--- src/rtl/uart_avmm_bridge_if.sv ---
// Signal bundle between the bridge, the UART byte streams and the Avalon-MM interconnect.
// master is the bridge's view; slave is the surrounding system's view.
interface uart_avmm_bridge_if #(
  parameter int unsigned ADDR_W = 3
);
  logic [7:0]        rx_data_i;
  logic              rx_perr_i;
  logic              rx_valid_i;
  logic [7:0]        tx_data_o;
  logic              tx_valid_o;
  logic              tx_ready_i;
  logic [ADDR_W-1:0] avmm_address_o;
  logic              avmm_write_o;
  logic              avmm_read_o;
  logic [31:0]       avmm_writedata_o;
  logic [3:0]        avmm_byteenable_o;
  logic              avmm_waitrequest_i;
  logic [31:0]       avmm_readdata_i;
  logic              avmm_readdatavalid_i;

  modport master (
    input  rx_data_i, rx_perr_i, rx_valid_i, tx_ready_i,
    input  avmm_waitrequest_i, avmm_readdata_i, avmm_readdatavalid_i,
    output tx_data_o, tx_valid_o,
    output avmm_address_o, avmm_write_o, avmm_read_o, avmm_writedata_o, avmm_byteenable_o
  );

  modport slave (
    output rx_data_i, rx_perr_i, rx_valid_i, tx_ready_i,
    output avmm_waitrequest_i, avmm_readdata_i, avmm_readdatavalid_i,
    input  tx_data_o, tx_valid_o,
    input  avmm_address_o, avmm_write_o, avmm_read_o, avmm_writedata_o, avmm_byteenable_o
  );
endinterface

--- src/rtl/uart_avmm_bridge.sv ---
// UART-framed Avalon-MM master: parses write/read frames from the rx byte stream,
// performs one single-word bus access and answers with ACK, NAK or four read-data bytes.
module uart_avmm_bridge #(
  parameter int unsigned ADDR_W         = 3,
  parameter int unsigned TIMEOUT_CYCLES = 100000
) (
  input  logic                clk,
  input  logic                reset_n,
  uart_avmm_bridge_if.master  bus
);

  localparam logic [7:0] SofWr = 8'hA5;
  localparam logic [7:0] SofRd = 8'h5A;
  localparam logic [7:0] Ack   = 8'h06;
  localparam logic [7:0] Nak   = 8'h15;

  localparam int unsigned ToW    = $clog2(TIMEOUT_CYCLES + 1);
  localparam logic [ToW-1:0] ToLast = ToW'(TIMEOUT_CYCLES - 1);

  typedef enum logic [2:0] {
    StIdle, StAddr, StData, StBusWr, StBusRd, StRdWait, StResp
  } state_e;

  state_e         state_q;
  logic           is_wr_q;
  logic [1:0]     byte_cnt_q;
  logic [ToW-1:0] to_cnt_q;
  logic [31:0]    resp_q;       // read-data bytes still to be sent, next byte in [7:0]
  logic [1:0]     resp_left_q;  // bytes remaining after the one on tx_data_o

  assign bus.avmm_byteenable_o = (bus.avmm_write_o || bus.avmm_read_o) ? 4'hF : 4'h0;

  always_ff @(posedge clk or negedge reset_n) begin
    if (!reset_n) begin
      state_q              <= StIdle;
      is_wr_q              <= 1'b0;
      byte_cnt_q           <= 2'd0;
      to_cnt_q             <= '0;
      resp_q               <= 32'h0;
      resp_left_q          <= 2'd0;
      bus.tx_data_o        <= 8'h00;
      bus.tx_valid_o       <= 1'b0;
      bus.avmm_address_o   <= '0;
      bus.avmm_write_o     <= 1'b0;
      bus.avmm_read_o      <= 1'b0;
      bus.avmm_writedata_o <= 32'h0;
    end else begin
      unique case (state_q)
        StIdle: begin
          if (bus.rx_valid_i) begin
            to_cnt_q   <= '0;
            byte_cnt_q <= 2'd0;
            if (bus.rx_perr_i || !(bus.rx_data_i == SofWr || bus.rx_data_i == SofRd)) begin
              state_q        <= StResp;
              bus.tx_valid_o <= 1'b1;
              bus.tx_data_o  <= Nak;
              resp_left_q    <= 2'd0;
            end else begin
              is_wr_q <= (bus.rx_data_i == SofWr);
              state_q <= StAddr;
            end
          end
        end

        StAddr, StData: begin
          if (bus.rx_valid_i) begin
            to_cnt_q <= '0;
            if (bus.rx_perr_i) begin
              state_q        <= StResp;
              bus.tx_valid_o <= 1'b1;
              bus.tx_data_o  <= Nak;
              resp_left_q    <= 2'd0;
            end else if (state_q == StAddr) begin
              bus.avmm_address_o <= bus.rx_data_i[ADDR_W-1:0];
              byte_cnt_q         <= 2'd0;
              if (is_wr_q) begin
                state_q <= StData;
              end else begin
                state_q         <= StBusRd;
                bus.avmm_read_o <= 1'b1;
              end
            end else begin
              bus.avmm_writedata_o <= {bus.rx_data_i, bus.avmm_writedata_o[31:8]};
              byte_cnt_q           <= byte_cnt_q + 2'd1;
              if (byte_cnt_q == 2'd3) begin
                state_q          <= StBusWr;
                bus.avmm_write_o <= 1'b1;
              end
            end
          end else if (to_cnt_q == ToLast) begin
            // Host went quiet mid-frame: drop it without answering.
            state_q  <= StIdle;
            to_cnt_q <= '0;
          end else begin
            to_cnt_q <= to_cnt_q + ToW'(1);
          end
        end

        StBusWr: begin
          if (!bus.avmm_waitrequest_i) begin
            bus.avmm_write_o <= 1'b0;
            state_q          <= StResp;
            bus.tx_valid_o   <= 1'b1;
            bus.tx_data_o    <= Ack;
            resp_left_q      <= 2'd0;
          end
        end

        StBusRd: begin
          if (!bus.avmm_waitrequest_i) begin
            bus.avmm_read_o <= 1'b0;
            if (bus.avmm_readdatavalid_i) begin
              state_q        <= StResp;
              bus.tx_valid_o <= 1'b1;
              bus.tx_data_o  <= bus.avmm_readdata_i[7:0];
              resp_q         <= {8'h00, bus.avmm_readdata_i[31:8]};
              resp_left_q    <= 2'd3;
            end else begin
              state_q <= StRdWait;
            end
          end
        end

        StRdWait: begin
          if (bus.avmm_readdatavalid_i) begin
            state_q        <= StResp;
            bus.tx_valid_o <= 1'b1;
            bus.tx_data_o  <= bus.avmm_readdata_i[7:0];
            resp_q         <= {8'h00, bus.avmm_readdata_i[31:8]};
            resp_left_q    <= 2'd3;
          end
        end

        StResp: begin
          if (bus.tx_ready_i) begin
            if (resp_left_q == 2'd0) begin
              bus.tx_valid_o <= 1'b0;
              state_q        <= StIdle;
            end else begin
              bus.tx_data_o <= resp_q[7:0];
              resp_q        <= {8'h00, resp_q[31:8]};
              resp_left_q   <= resp_left_q - 2'd1;
            end
          end
        end

        default: state_q <= StIdle;
      endcase
    end
  end

endmodule
--- src/flat_wrapper.sv ---
// flat-port wrapper written by rule: the top's interface ports become plain ports
module uart_avmm_bridge_flat 
#(
  parameter int unsigned ADDR_W         = 3,
  parameter int unsigned TIMEOUT_CYCLES = 100000
)
  (clk, reset_n, bus_rx_data_i, bus_rx_perr_i, bus_rx_valid_i, bus_tx_ready_i, bus_avmm_waitrequest_i, bus_avmm_readdata_i, bus_avmm_readdatavalid_i, bus_tx_data_o, bus_tx_valid_o, bus_avmm_address_o, bus_avmm_write_o, bus_avmm_read_o, bus_avmm_writedata_o, bus_avmm_byteenable_o);
  uart_avmm_bridge_if #(.ADDR_W(ADDR_W)) bus_i ();
  input  logic clk;
  input  logic reset_n;
  input wire logic [$bits(bus_i.rx_data_i)-1:0] bus_rx_data_i;
  input wire logic [$bits(bus_i.rx_perr_i)-1:0] bus_rx_perr_i;
  input wire logic [$bits(bus_i.rx_valid_i)-1:0] bus_rx_valid_i;
  input wire logic [$bits(bus_i.tx_ready_i)-1:0] bus_tx_ready_i;
  input wire logic [$bits(bus_i.avmm_waitrequest_i)-1:0] bus_avmm_waitrequest_i;
  input wire logic [$bits(bus_i.avmm_readdata_i)-1:0] bus_avmm_readdata_i;
  input wire logic [$bits(bus_i.avmm_readdatavalid_i)-1:0] bus_avmm_readdatavalid_i;
  output wire logic [$bits(bus_i.tx_data_o)-1:0] bus_tx_data_o;
  output wire logic [$bits(bus_i.tx_valid_o)-1:0] bus_tx_valid_o;
  output wire logic [$bits(bus_i.avmm_address_o)-1:0] bus_avmm_address_o;
  output wire logic [$bits(bus_i.avmm_write_o)-1:0] bus_avmm_write_o;
  output wire logic [$bits(bus_i.avmm_read_o)-1:0] bus_avmm_read_o;
  output wire logic [$bits(bus_i.avmm_writedata_o)-1:0] bus_avmm_writedata_o;
  output wire logic [$bits(bus_i.avmm_byteenable_o)-1:0] bus_avmm_byteenable_o;
  assign bus_i.rx_data_i = bus_rx_data_i;
  assign bus_i.rx_perr_i = bus_rx_perr_i;
  assign bus_i.rx_valid_i = bus_rx_valid_i;
  assign bus_i.tx_ready_i = bus_tx_ready_i;
  assign bus_i.avmm_waitrequest_i = bus_avmm_waitrequest_i;
  assign bus_i.avmm_readdata_i = bus_avmm_readdata_i;
  assign bus_i.avmm_readdatavalid_i = bus_avmm_readdatavalid_i;
  assign bus_tx_data_o = bus_i.tx_data_o;
  assign bus_tx_valid_o = bus_i.tx_valid_o;
  assign bus_avmm_address_o = bus_i.avmm_address_o;
  assign bus_avmm_write_o = bus_i.avmm_write_o;
  assign bus_avmm_read_o = bus_i.avmm_read_o;
  assign bus_avmm_writedata_o = bus_i.avmm_writedata_o;
  assign bus_avmm_byteenable_o = bus_i.avmm_byteenable_o;
  uart_avmm_bridge #(.ADDR_W(ADDR_W), .TIMEOUT_CYCLES(TIMEOUT_CYCLES)) u_core (.clk(clk), .reset_n(reset_n), .bus(bus_i));
endmodule
--- config.mk ---
export PLATFORM = asap7
export DESIGN_NAME = uart_avmm_bridge_flat
export DESIGN_NICKNAME = d
export VERILOG_FILES = /design/src/rtl/uart_avmm_bridge_if.sv /design/src/rtl/uart_avmm_bridge.sv /design/src/flat_wrapper.sv
export SDC_FILE = /design/constraint.sdc
export NUM_CORES = 1
export LEC_CHECK = 0
export BUFFER_PORTS_ARGS = -buffer_cell BUFx2_ASAP7_75t_R
export CORE_UTILIZATION = 55
export CORNER = WC
export DETAILED_ROUTE_END_ITERATION = 7
export PLACE_DENSITY = 0.8
export SYNTH_ARGS = -nofsm -noshare
export SYNTH_HDL_FRONTEND = slang
export SYNTH_SLANG_ARGS = --single-unit
--- constraint.sdc ---
# times in ps, capacitances in fF
create_clock -name clk -period 545 [get_ports clk]
set_clock_uncertainty 10 [all_clocks]
set_input_delay 54.5 -clock clk [delete_from_list [all_inputs] [get_ports clk]]
set_output_delay 54.5 -clock clk [all_outputs]
set_load 2 [all_outputs]
* After elaboration in Yosys (flattened, before gate mapping)
Cells that the tools add are included.
** Cells by class
- Muxes and demuxes :: 71
- Shift operators :: 0
- Bitwise gates (word level) :: 3
- Reduce and logical (&&, ||, !) cells :: 23
- Div/mod/pow operators :: 0
- Magnitude comparators :: 0
- Add/sub/neg operators :: 3
- $mul :: 0
- Equality and inequality tests :: 27
** Operators with widths (count)
- 2-to-1 mux 32 bit :: 4
- case mux 32 bit (3 select lines) :: 1
- 2-to-1 mux 8 bit :: 9
- 2-to-1 mux 17 bit :: 3
- case mux 8 bit (6 select lines) :: 1
- 2-to-1 mux 3 bit :: 13
- case mux 17 bit (2 select lines) :: 1
- 2-to-1 mux 2 bit :: 14
- inequality test 2 bit (second input constant) :: 11
- 2-to-1 mux 1 bit :: 18
- case mux 3 bit (6 select lines) :: 1
- AND reduction 9 bit :: 2
- adder 17 x 1 -> 17 bit (second input constant) :: 1
- == test 17 bit (second input constant) :: 1
- AND reduction 4 bit :: 4
- case mux 2 bit (6 select lines) :: 1
- AND reduction 6 bit :: 2
- == test 3 bit (second input constant) :: 3
- == test 8 x 7 -> 1 bit (second input constant) :: 1
- == test 8 bit (second input constant) :: 1
- inequality test 2 x 1 -> 1 bit (second input constant) :: 4
- AND reduction 8 bit :: 1
- == test 3 x 2 -> 1 bit (second input constant) :: 2
- case mux 1 bit (6 select lines) :: 1
- 20 further kinds :: 27
** Storage, ports and cells
- Bits in writable memories :: 0
- Memory bits (read-only) :: 0
- Latch bits :: 0
- Output and inout bits :: 50
- Bits of input ports :: 47
- Register bits :: 103
- Word-level logic and storage cells :: 139
- Memories kept :: 0

* Depth between registers and ports, before layout
Gate-level depths: netlist of run 1.
- Word-level depth :: 7
- Gate-level depth with buffers :: 9
- Mapped depth without buffers :: 5

* Least setup slack after synthesis of run 1
No wires, ideal clock.
- Kind :: reg2reg
- Start point :: register u_core.to_cnt_q[1]
- End point :: register u_core.to_cnt_q[16]
- Buffers on the path :: 1
- Data required time :: 501.2 ps
- Slack :: 59.9 ps
- Arrival time :: 441.3 ps
- Stages on the path, launching flop included :: 7
- Cells stage by stage :: DFFASRHQNx1 -> BUFx6f -> OR5x1 -> OR4x2 -> OR5x1 -> XOR2x2 -> AND2x2
** On the way
- Word-level cells in the longest chain between the ends :: 4
- Elaborated cells between the ends (all ways) :: 5
** RTL lines
- start, declared :: line uart_avmm_bridge.sv:27 : logic [ToW-1:0] to_cnt_q;
- start signal, assigned :: line uart_avmm_bridge.sv:95 : to_cnt_q <= to_cnt_q + ToW'(1);
- adder 17 x 1 -> 17 bit or == test 17 bit (tied branches) :: line uart_avmm_bridge.sv:95, uart_avmm_bridge.sv:90
- 2-to-1 mux 17 bit (*) :: line uart_avmm_bridge.sv:90 : end else if (to_cnt_q == ToLast) begin
- 2-to-1 mux 17 bit (*) :: line uart_avmm_bridge.sv:66 : if (bus.rx_valid_i) begin
- case mux 17 bit (2 select lines) (*) :: line uart_avmm_bridge.sv:48 : unique case (state_q)
Every way passes the cells marked *; elsewhere a longest branch is shown, timed or not.
A chain may end at the register's enable or synchronous reset.

* Worst setup path after layout of run 1
- Start point :: register u_core.state_q[1]
- End point :: register u_core.resp_left_q[1]
** On the way
- Word-level cells in the longest chain between the ends :: 4
- Elaborated cells between the ends (all ways) :: 19
** RTL lines
- start, declared :: line uart_avmm_bridge.sv:24 : state_e state_q;
- start signal, assigned :: line uart_avmm_bridge.sv:35 : state_q <= StIdle;
- start signal, assigned :: line uart_avmm_bridge.sv:54 : state_q <= StResp;
- start signal, assigned :: line uart_avmm_bridge.sv:60 : state_q <= StAddr;
- == test 3 x 2 -> 1 bit or == test 3 x 1 -> 1 bit (tied branches) :: line uart_avmm_bridge.sv:48
- OR reduction 2 bit :: line uart_avmm_bridge.sv:48
- nonzero test 6 bit (no line) or inequality test 2 bit (tied branches)
- AND reduction 9 bit (no line)
- end signal, assigned :: line uart_avmm_bridge.sv:142 : resp_left_q <= resp_left_q - 2'd1;
- end, declared :: line uart_avmm_bridge.sv:29 : logic [1:0] resp_left_q;
Several ways; a longest one is shown, not always the timed one.

==> results of run 1 <==
[flip-flops by register name (all words and copies together) (netlist names), 2 cells and up]
signal / cells
u_core.bus.avmm_writedata_o: 32
u_core.resp_q: 24
u_core.to_cnt_q: 17
u_core.bus.tx_data_o: 8
u_core.bus.avmm_address_o: 3
u_core.state_q: 3
u_core.byte_cnt_q: 2
u_core.resp_left_q: 2
[layout make-up]
cell class | count | area share, %
multi-input cells | 352 | 38.1
tie cells | 95 | 4.46
well taps | 86 | 2.69
repair buffers | 134 | 10.9
inverters | 69 | 3.24
clock buffers | 9 | 0.986
clock inverters | 7 | 0.955
flip-flops and latches | 95 | 38.7
[cells by family (layout without fill, tap and decap cells)]
group | count (synthesis) | count (layout) | synth area share, %
DFF | 95 | 95 | 46.3
buffers and inverters | 108 | 219 | 7.97
and+or+nand+nor | 201 | 201 | 24.2
xor gates and xnor gates | 4 | 4 | 0.825
other | 1 | 95 | 0.0562
AOI/OAI and AO/OA | 147 | 147 | 20.6
[worst max-delay path, cell delays in order, from the launching register on]
cell and delay (ps):
DFFASRHQNx1 148, INVx1 67, OR3x1 66, OA211x2 84, NAND3x1 38, BUFx2 65
OAI22x1 25
[repair_timing]
item / in CTS / in global routing
resized for setup: 0 / 0
hold buffers: 19 / 0
hold endpoints to repair: 68 / 0
[cells in the mapped netlist, types with 8 or more instances]
| master | n | area share, % |
|---|---|---|
| DFFASRHQNx1 | 95 | 46 |
| NAND2x1 | 92 | 10 |
| INVx1 | 69 | 3.9 |
| OA21x2 | 68 | 8.9 |
| BUFx2 | 30 | 2.8 |
| AO21x1 | 29 | 3.3 |
| AND3x1 | 22 | 2.5 |
| AND2x2 | 20 | 2.2 |
| OAI21x1 | 15 | 2.2 |
| OR4x1 | 14 | 1.8 |
| OR3x1 | 13 | 1.5 |
| OA211x2 | 10 | 1.5 |
| AND4x1 | 9 | 1.2 |
| AOI21x1 | 8 | 1.2 |
[how the worst max path moves through the flow]
stage,startpoint,endpoint,cells past startpoint
finish,u_core.state_q[1],u_core.resp_left_q[1],6
global route,u_core.state_q[2],u_core.resp_q[11],6
CTS,u_core.state_q[1],u_core.resp_left_q[1],6
detailed placement,u_core.state_q[1],u_core.resp_left_q[1],6
global placement,u_core.state_q[1],u_core.resp_left_q[1],6
floorplan,u_core.to_cnt_q[1],u_core.to_cnt_q[16],6
[power breakdown]
| group | total (mW) | internal (mW) | leakage (nW) | switching, mW |
|---|---|---|---|---|
| Sequential | 0.299 | 0.250 | 233 | 0.0485 |
| Combinational | 0.503 | 0.244 | 577 | 0.259 |
| Clock | 0.0878 | 0.0296 | 26.3 | 0.0581 |
| Total | 0.890 | 0.523 | 837 | 0.366 |
[per-layer routing]
metal / track usage (%) / part of all wire [%]
M4: 2.73 / 10
M6: 0 / 0
M5: 4.09 / 5.2
M2: 20.5 / 36
M7: 0 / 0
M3: 18.8 / 49
[per-stage QoR]
step	hold slack (ps)	power, mW	instance area (um2)	setup WS, ps	cells
floorplan	16.3	0.721	81.9	59.9	650
global placement	74.8	0.794	89.9	46.9	812
detailed placement	76.0	0.804	89.9	37.8	812
CTS	4.09	0.892	93.1	31.4	847
global route	0.126	0.927	93.1	9.98	847
finish	5.99	0.890	93.1	30.5	847
==> results_dict.tcl, run 1 <==
set metrics [dict create \
    dr_wl_m3_um 706 \
    rsz0062_at_grt "no" \
    root_buffer "BUFx4" \
    hold_class "input port to flop" \
    drive_above_1_share_pct 35.2 \
    io_pins 97 \
    grt_usage_pct 9.36 \
    leakage_nw 837 \
    slew-limit-headroom_pct 49.4 \
    arrival_ps 594 \
    die_width_um 13.9 \
    grt_pass1_wl_um 2420 \
    drcViolationCount 0 \
    drt-total-wl_um 1450 \
    fin_crit_sh_pct 94.4 \
    nNetsFinal 803 \
    yosysSeqAreaShare_pct 46.3 \
    cts_tree "built" \
    holdPathStages 3 \
    route.m4.wl_um 149 \
    dieArea_um2 193 \
    multi_input_area_um2 35.5 \
    crit_fanout 13 \
    clock-sinks 95 \
    max_cap_viol_count 0 \
    grt_start_max_net_pins 57 \
    hpwl_um 1070 \
    mostFrequentLayoutCells "BUFx2 (127), DFFASRHQNx1 (95), TIEHIx1 (95), NAND2x1 (92), INVx1 (69)" \
    syn_inst 556 \
    synthDistinctLibCells 38 \
    clock_latency_ps 99 \
    status "complete, no violations" \
    postRouteAntennaNets 0 \
    tightest_slew_ps 162 \
    hold_violations 0 \
    rr_startpoint "u_core.state_q[1]" \
    power_density_nw_per_um2 9550 \
    nFillCells 725 \
    m2_length_um 519 \
    port_buffers 96 \
    vias 5681 \
    cp-end-kind "flop" \
    synthesis.area_um2 77.8 \
    via_per_inst 6.71 \
    drt_iter0_drc 166 \
    async_reset_ff_share_pct 100 \
    utilization_pct 67.8 \
    whs_endpoint "u_core.resp_q[3]" \
    synthFlopType "DFFASRHQNx1" \
    path_clk_slew_ps 45 \
    irDropWorstVdd_uv 2870 \
    synth-seq-cells 95 \
    cts-htree-levels 3 \
    setup.worst_path.class "flop to flop" \
    post-route-min-period_ps 514 \
    clock_tree.buffer_depth 2 \
    firstDrtPassIters 4 \
    start_kind "flop" \
    place.gp.congestion 0.619 \
    r2r_end "u_core.resp_left_q[1]" \
    fmax_ghz 1.94 \
    cts_buffers 9 \
    r2r_cells 6 \
    die_y_um 13.9 \
    start_util_pct 56.6 \
    wl_per_cell_um 1.71 \
    grt_overflow 0 \
    worstPathRequired_ps 625 \
    core-area_um2 137 \
    regArea_um2 36.0 \
    mostFrequentLayoutCell "BUFx2" \
    postCtsSetupBuffers 0 \
    num_rows 43 \
    syn_avg_cell_area_um2 0.140 \
    finalSetupTns_ps 0 \
    yosys_warnings 1 \
    antennaDiodeCount 0 \
    grt_pass1_vias 5396 \
    area_growth_pct 19.8 \
    hp-start "bus_avmm_readdata_i[11]" \
    setup_viol 0 \
    slew_viol_final 0 \
    reg2reg_setup_slack_ps 31 \
]
No activity file was read; power rests on OpenSTA's default activity.
==> inputs of run 2 (changes only) <==
--- a/config.mk
+++ b/config.mk
@@ -6,10 +6,13 @@
 export NUM_CORES = 1
 export LEC_CHECK = 0
 export BUFFER_PORTS_ARGS = -buffer_cell BUFx2_ASAP7_75t_R
-export CORE_UTILIZATION = 55
+export CELL_PAD_IN_SITES_DETAIL_PLACEMENT = 1
+export CELL_PAD_IN_SITES_GLOBAL_PLACEMENT = 2
+export CORE_UTILIZATION = 38
 export CORNER = WC
 export DETAILED_ROUTE_END_ITERATION = 7
-export PLACE_DENSITY = 0.8
+export GPL_TIMING_DRIVEN = 0
+export PLACE_DENSITY = 0.83
 export SYNTH_ARGS = -nofsm -noshare
 export SYNTH_HDL_FRONTEND = slang
 export SYNTH_SLANG_ARGS = --single-unit
==> run 2 against run 1 <==
Global-route usage down 1.2 points. Design area up 3.4%. Register-to-register slack worse by 13 ps. Sequential share of layout area down 1.3 points. Critical path type unchanged. Via count up 0.28%. Sequential power about the same. Highest routed layer unchanged. Non-clock buffer count up 26.
==> results_dict.tcl, run 2 (synthesized netlist as in run 1, its figures left out) <==
set metrics [dict create \
    drive_above_1_share_pct 37.4 \
    mostFrequentLayoutCell "BUFx2" \
    setup_ws_ps 17.4 \
    top_regs "u_core.bus.avmm_writedata_o x32, u_core.resp_q x24, u_core.to_cnt_q x17" \
    utilization_pct 48.1 \
    fin_crit_sh_pct 96.8 \
    start_util_pct 38.9 \
    path_common_cell "BUFx3" \
    vias 5697 \
    die_width_um 16.3 \
    cp-end-kind "flop" \
    core-area_um2 200 \
    status "complete, no violations" \
    setup.worst_path.class "flop to flop" \
    grt_pass1_wl_um 2800 \
    m2_length_um 690 \
    design_area_um2 96.3 \
    setup_viol 0 \
    grt_usage_pct 8.12 \
    nNetsFinal 829 \
    rsz0062_at_grt "no" \
    arrival_ps 587 \
    tightest_slew_ps 178 \
    post-route-min-period_ps 528 \
    clkPwrFrac_pct 9.8 \
    firstDrtPassIters 3 \
    largest_reg_flops 32 \
    clock-sinks 95 \
    crit_cells 7 \
    drt-total-wl_um 1740 \
    port_buffers 94 \
    pwr-share-seq_pct 32.4 \
    start_kind "flop" \
    dr_wl_m3_um 861 \
    worstPathRequired_ps 605 \
    hpwl_um 1330 \
    cts_buffers 9 \
    swShare_pct 41.4 \
    intPower_mw 0.535 \
    rr_startpoint "u_core.state_q[1]" \
    irDropWorstVdd_uv 2930 \
    critPathTopFamily "simple AND/OR/NAND/NOR gates" \
    cts_tree "built" \
    cts-htree-levels 3 \
    wl_per_cell_um 1.96 \
    cpPeakStageDelay_ps 113 \
    dp_cells 850 \
    nFillCells 1388 \
    reg2reg_setup_slack_ps 17 \
    final_cells 891 \
    top_register "u_core.bus.avmm_writedata_o" \
    total_power_mw 0.914 \
    cp_num_buf_inv 2 \
    whs_ps 6.62 \
    drcViolationCount 0 \
    mostFrequentLayoutCells "BUFx2 (148), DFFASRHQNx1 (95), TIEHIx1 (95), NAND2x1 (92), INVx1 (69)" \
    cts_resized 0 \
    endpoint "u_core.resp_left_q[0]" \
    max_cap_viol_count 0 \
    grt_pass1_vias 5666 \
    root_buffer "BUFx4" \
    cp_slowest_cell "NAND3x1" \
    path_cells "BUFx3, BUFx3, NOR2x1, AND2x2, OAI21x1, NAND3x1, AO21x1" \
    pre_cts_slack_ps 24.4 \
    leakage_nw 887 \
    finalSetupTns_ps 0 \
    dpl_cell_area_um2 92.4 \
    route.m4.wl_um 117 \
    power_frac_comb_pct 57.8 \
    clock_tree.buffer_depth 2 \
    fmax_ghz 1.90 \
    drt_iter0_drc 132 \
    grt_start_max_net_pins 38 \
    path_clk_slew_ps 48 \
    die_y_um 16.3 \
    crit_start "u_core.state_q[1]" \
    hold_violations 0 \
    slew-limit-headroom_pct 44.4 \
    p_switching_mw 0.378 \
    antennaDiodeCount 0 \
    slew_viol_final 0 \
    place.gp.congestion 0.551 \
    power_density_nw_per_um2 9490 \
    grt_overflow 0 \
    r2r_end "u_core.resp_left_q[0]" \
    r2r_cells 7 \
    via_per_inst 6.39 \
    area_growth_pct 23.8 \
    crit_fanout 10 \
    postRouteAntennaNets 0 \
    io_pins 97 \
    num_rows 52 \
    dieArea_um2 266 \
    clock_latency_ps 97 \
    hold_class "input port to flop" \
]
==> run 2: area by class of cell <==
cell class,count,area [um2],share of cell area [%]
Buffer,39,3.18,3.30
Clock buffer,9,0.919,0.954
Clock inverter,7,1.11,1.15
Inverter,69,3.02,3.13
Multi-Input combinational cell,352,35.5,36.9
Sequential cell,95,36.0,37.4
Tap cell,104,3.03,3.15
Tie cell,95,4.16,4.32
Timing Repair Buffer,121,9.35,9.71
==> run 2: worst register-to-register path: stages (launching register included) <==
cell	delay [ps]
DFFASRHQNx1	93
BUFx3	49
BUFx3	48
NOR2x1	41
AND2x2	44
OAI21x1	44
NAND3x1	114
AO21x1	57
==> run 2: metal layers <==
layer  share of wire (%)  global-route usage (%)
M4                   6.7                    1.96
M7                     0                       0
M6                     0                       0
M5                   4.2                    2.66
M2                    40                    18.4
M3                    49                    16.6
==> run 2: how the worst min path moves through the flow <==
stage / start / endpoint / slack, ps / depth (start not counted)
after floorplan: reset_n / u_core.bus.avmm_address_o[0] / 16 / 0
after global placement: u_core.bus.tx_data_o[3] / u_core.bus.tx_data_o[3] / 74 / 1
after detailed placement: reset_n / u_core.bus.tx_data_o[3] / 71 / 1
after CTS: bus_avmm_readdata_i[9] / u_core.resp_q[1] / 3 / 3
after global routing: bus_avmm_readdata_i[17] / u_core.resp_q[9] / 0.06 / 3
final: bus_avmm_readdata_i[15] / u_core.resp_q[7] / 7 / 3
==> run 2: power groups by stage <==
| stage | logic, mW | registers (mW) | clock network (mW) |
|---|---|---|---|
| after floorplan | 0.425 | 0.295 | 0 |
| after global placement | 0.519 | 0.301 | 0 |
| after detailed placement | 0.529 | 0.302 | 0 |
| after CTS | 0.532 | 0.297 | 0.0913 |
| after global routing | 0.557 | 0.301 | 0.0972 |
| final | 0.528 | 0.296 | 0.0896 |
==> run 2: what timing repair did <==
action                    in CTS  in global routing
hold endpoints to repair      41                  6
hold buffers                  19                  6
setup buffers                  0                  0
==> inputs of run 3 (changes only) <==
--- a/config.mk
+++ b/config.mk
@@ -13,6 +13,7 @@
 export DETAILED_ROUTE_END_ITERATION = 7
 export GPL_TIMING_DRIVEN = 0
 export PLACE_DENSITY = 0.83
+export REMOVE_ABC_BUFFERS = 1
 export SYNTH_ARGS = -nofsm -noshare
 export SYNTH_HDL_FRONTEND = slang
 export SYNTH_SLANG_ARGS = --single-unit
==> run 3 against run 2 <==
Clock-buffer cell count rose by 2. Largest cell class unchanged. Sequential share of layout area is 0.69 points lower. Setup slack lost 3.1 ps. First-iteration DRC count grew 9.1%. Global-route usage is 0.16 points lower. Highest routed layer unchanged. Non-clock buffer count up 11. Die area is the same. Hold slack better by 0.97 ps. Clock power increased by 4.6%. Design area increased by 1.9%. Register-to-register slack got worse by 3 ps. Total power grew 4.1%.
==> results_dict.tcl, run 3 (synthesized netlist as in run 1, its figures left out) <==
set metrics [dict create \
    path_common_cell "BUFx6f" \
    pwr-share-seq_pct 31.3 \
    vias 5783 \
    start_kind "flop" \
    nNetsFinal 840 \
    slew-limit-headroom_pct 31.9 \
    drive_above_1_share_pct 38.8 \
    setup_viol 0 \
    arrival_ps 591 \
    route.m4.wl_um 142 \
    cts_buffers 9 \
    worstPathRequired_ps 605 \
    dieArea_um2 266 \
    rsz0062_at_grt "no" \
    leakage_nw 933 \
    place.gp.congestion 0.518 \
    hold_violations 0 \
    io_pins 97 \
    clock_latency_ps 99 \
    area_growth_pct 26.1 \
    top_regs "u_core.bus.avmm_writedata_o x32, u_core.resp_q x24, u_core.to_cnt_q x17" \
    core-area_um2 200 \
    r2r_cells 9 \
    power_density_nw_per_um2 9700 \
    cts-htree-levels 3 \
    mostFrequentLayoutCells "BUFx2 (146), DFFASRHQNx1 (95), TIEHIx1 (95), NAND2x1 (92), OA21x2 (68)" \
    setup_ws_ps 14.3 \
    intPower_mw 0.567 \
    largest_reg_flops 32 \
    path_clk_slew_ps 44 \
    firstDrtPassIters 4 \
    slew_viol_final 0 \
    cts_tree "built" \
    setup.worst_path.class "flop to flop" \
    antennaDiodeCount 0 \
    fmax_ghz 1.88 \
    crit_fanout 11 \
    cp_slowest_cell "DFFASRHQNx1" \
    irDropWorstVdd_uv 2480 \
    post-route-min-period_ps 531 \
    die_width_um 16.3 \
    postRouteAntennaNets 0 \
    cpPeakStageDelay_ps 100 \
    port_buffers 96 \
    grt_pass1_wl_um 2780 \
    power_frac_comb_pct 58.9 \
    hold_class "input port to flop" \
    drcViolationCount 0 \
    clock_tree.buffer_depth 2 \
    start_util_pct 38.9 \
    cp-end-kind "flop" \
    drt_iter0_drc 144 \
    max_cap_viol_count 0 \
    hpwl_um 1240 \
    clock-sinks 95 \
    path_cells "BUFx6f, AND2x2, OA211x2, OR4x2, BUFx6f, BUFx6f, BUFx6f, NAND2x1, OA21x2" \
    root_buffer "BUFx4" \
    grt_usage_pct 7.96 \
    num_rows 52 \
    top_register "u_core.bus.avmm_writedata_o" \
    dp_cells 829 \
    m2_length_um 681 \
    dr_wl_m3_um 838 \
    mostFrequentLayoutCell "BUFx2" \
    grt_pass1_vias 5666 \
    holdPathStages 3 \
    grt_start_max_net_pins 40 \
    grt_overflow 0 \
    tightest_slew_ps 218 \
    swShare_pct 40.3 \
    pre_cts_slack_ps -227 \
    status "complete, no violations" \
    die_y_um 16.3 \
    p_switching_mw 0.383 \
    drt-total-wl_um 1710 \
    clkPwrFrac_pct 9.8 \
    wl_per_cell_um 1.89 \
    final_cells 902 \
    fin_crit_sh_pct 97.4 \
    via_per_inst 6.41 \
]
[run 3: power by group through the flow]
stage	Combinational (mW)	Sequential, mW	Clock [mW]
floorplan	0.390	0.310	0
finish	0.560	0.298	0.0937
detailed placement	0.503	0.320	0
global route	0.591	0.303	0.101
CTS	0.537	0.300	0.0955
global placement	0.482	0.319	0
[run 3: critical path, delay by kind of cell, from the launching register on]
family | cells | cell delay (ps)
AOI/OAI and AO/OA | 2 | 87
buffers and inverters | 4 | 154
DFF | 1 | 100
and+or+nand+nor | 3 | 148
[run 3: through the flow]
stage	total power, mW	cell area [um2]	util, %	TNS (ps)	hold slack [ps]
global placement	0.800	88.7	44.3	-20882	75.4
detailed placement	0.823	91.7	45.8	-8839	66.1
finish	0.951	98.1	49.0	0	7.59
global route	0.995	98.1	49.0	0	0.0684
floorplan	0.700	78.7	-	-11910	16.3
CTS	0.933	96.0	47.9	0	1.27
[run 3: path summary, 6_finish.rpt]
check                                   startpoint                             end  slack, ps
setup reg to reg                 u_core.state_q[1]               u_core.resp_q[10]         14
hold reg to reg            u_core.bus.tx_data_o[3]         u_core.bus.tx_data_o[3]         75
max in group asynchronous                  reset_n               u_core.state_q[2]        433
hold / removal             bus_avmm_readdata_i[20]               u_core.resp_q[12]          8
setup / recovery                 u_core.state_q[1]               u_core.resp_q[10]         14
min in group asynchronous                  reset_n  u_core.bus.avmm_writedata_o[2]         18
[run 3: repair_timing]
action,4_1_cts,5_1_grt
endpoints found under the setup margin,78,15
hold endpoints to repair,37,11
pin swaps,0,2
resized for setup,7,1
hold buffers,19,11
setup buffers,10,17
[run 3: cell type report]
cell class | count | area (um2)
Fill cell | 1383 | 102
Sequential cell | 95 | 36.0
Multi-Input combinational cell | 352 | 35.7
Timing Repair Buffer | 171 | 14.5
Tie cell | 95 | 4.16
Inverter | 69 | 3.06
Tap cell | 104 | 3.03
Clock buffer | 11 | 1.20
Clock inverter | 5 | 0.496
[run 3: layer usage]
layer	up-vias	part of all wire, %	GRT usage, %
M6	0	0	0
M4	54	8.3	2.49
M1	2244	-	-
M2	3210	40	18.5
M5	0	2.8	2.22
M7	-	0	0
M3	275	49	15.8
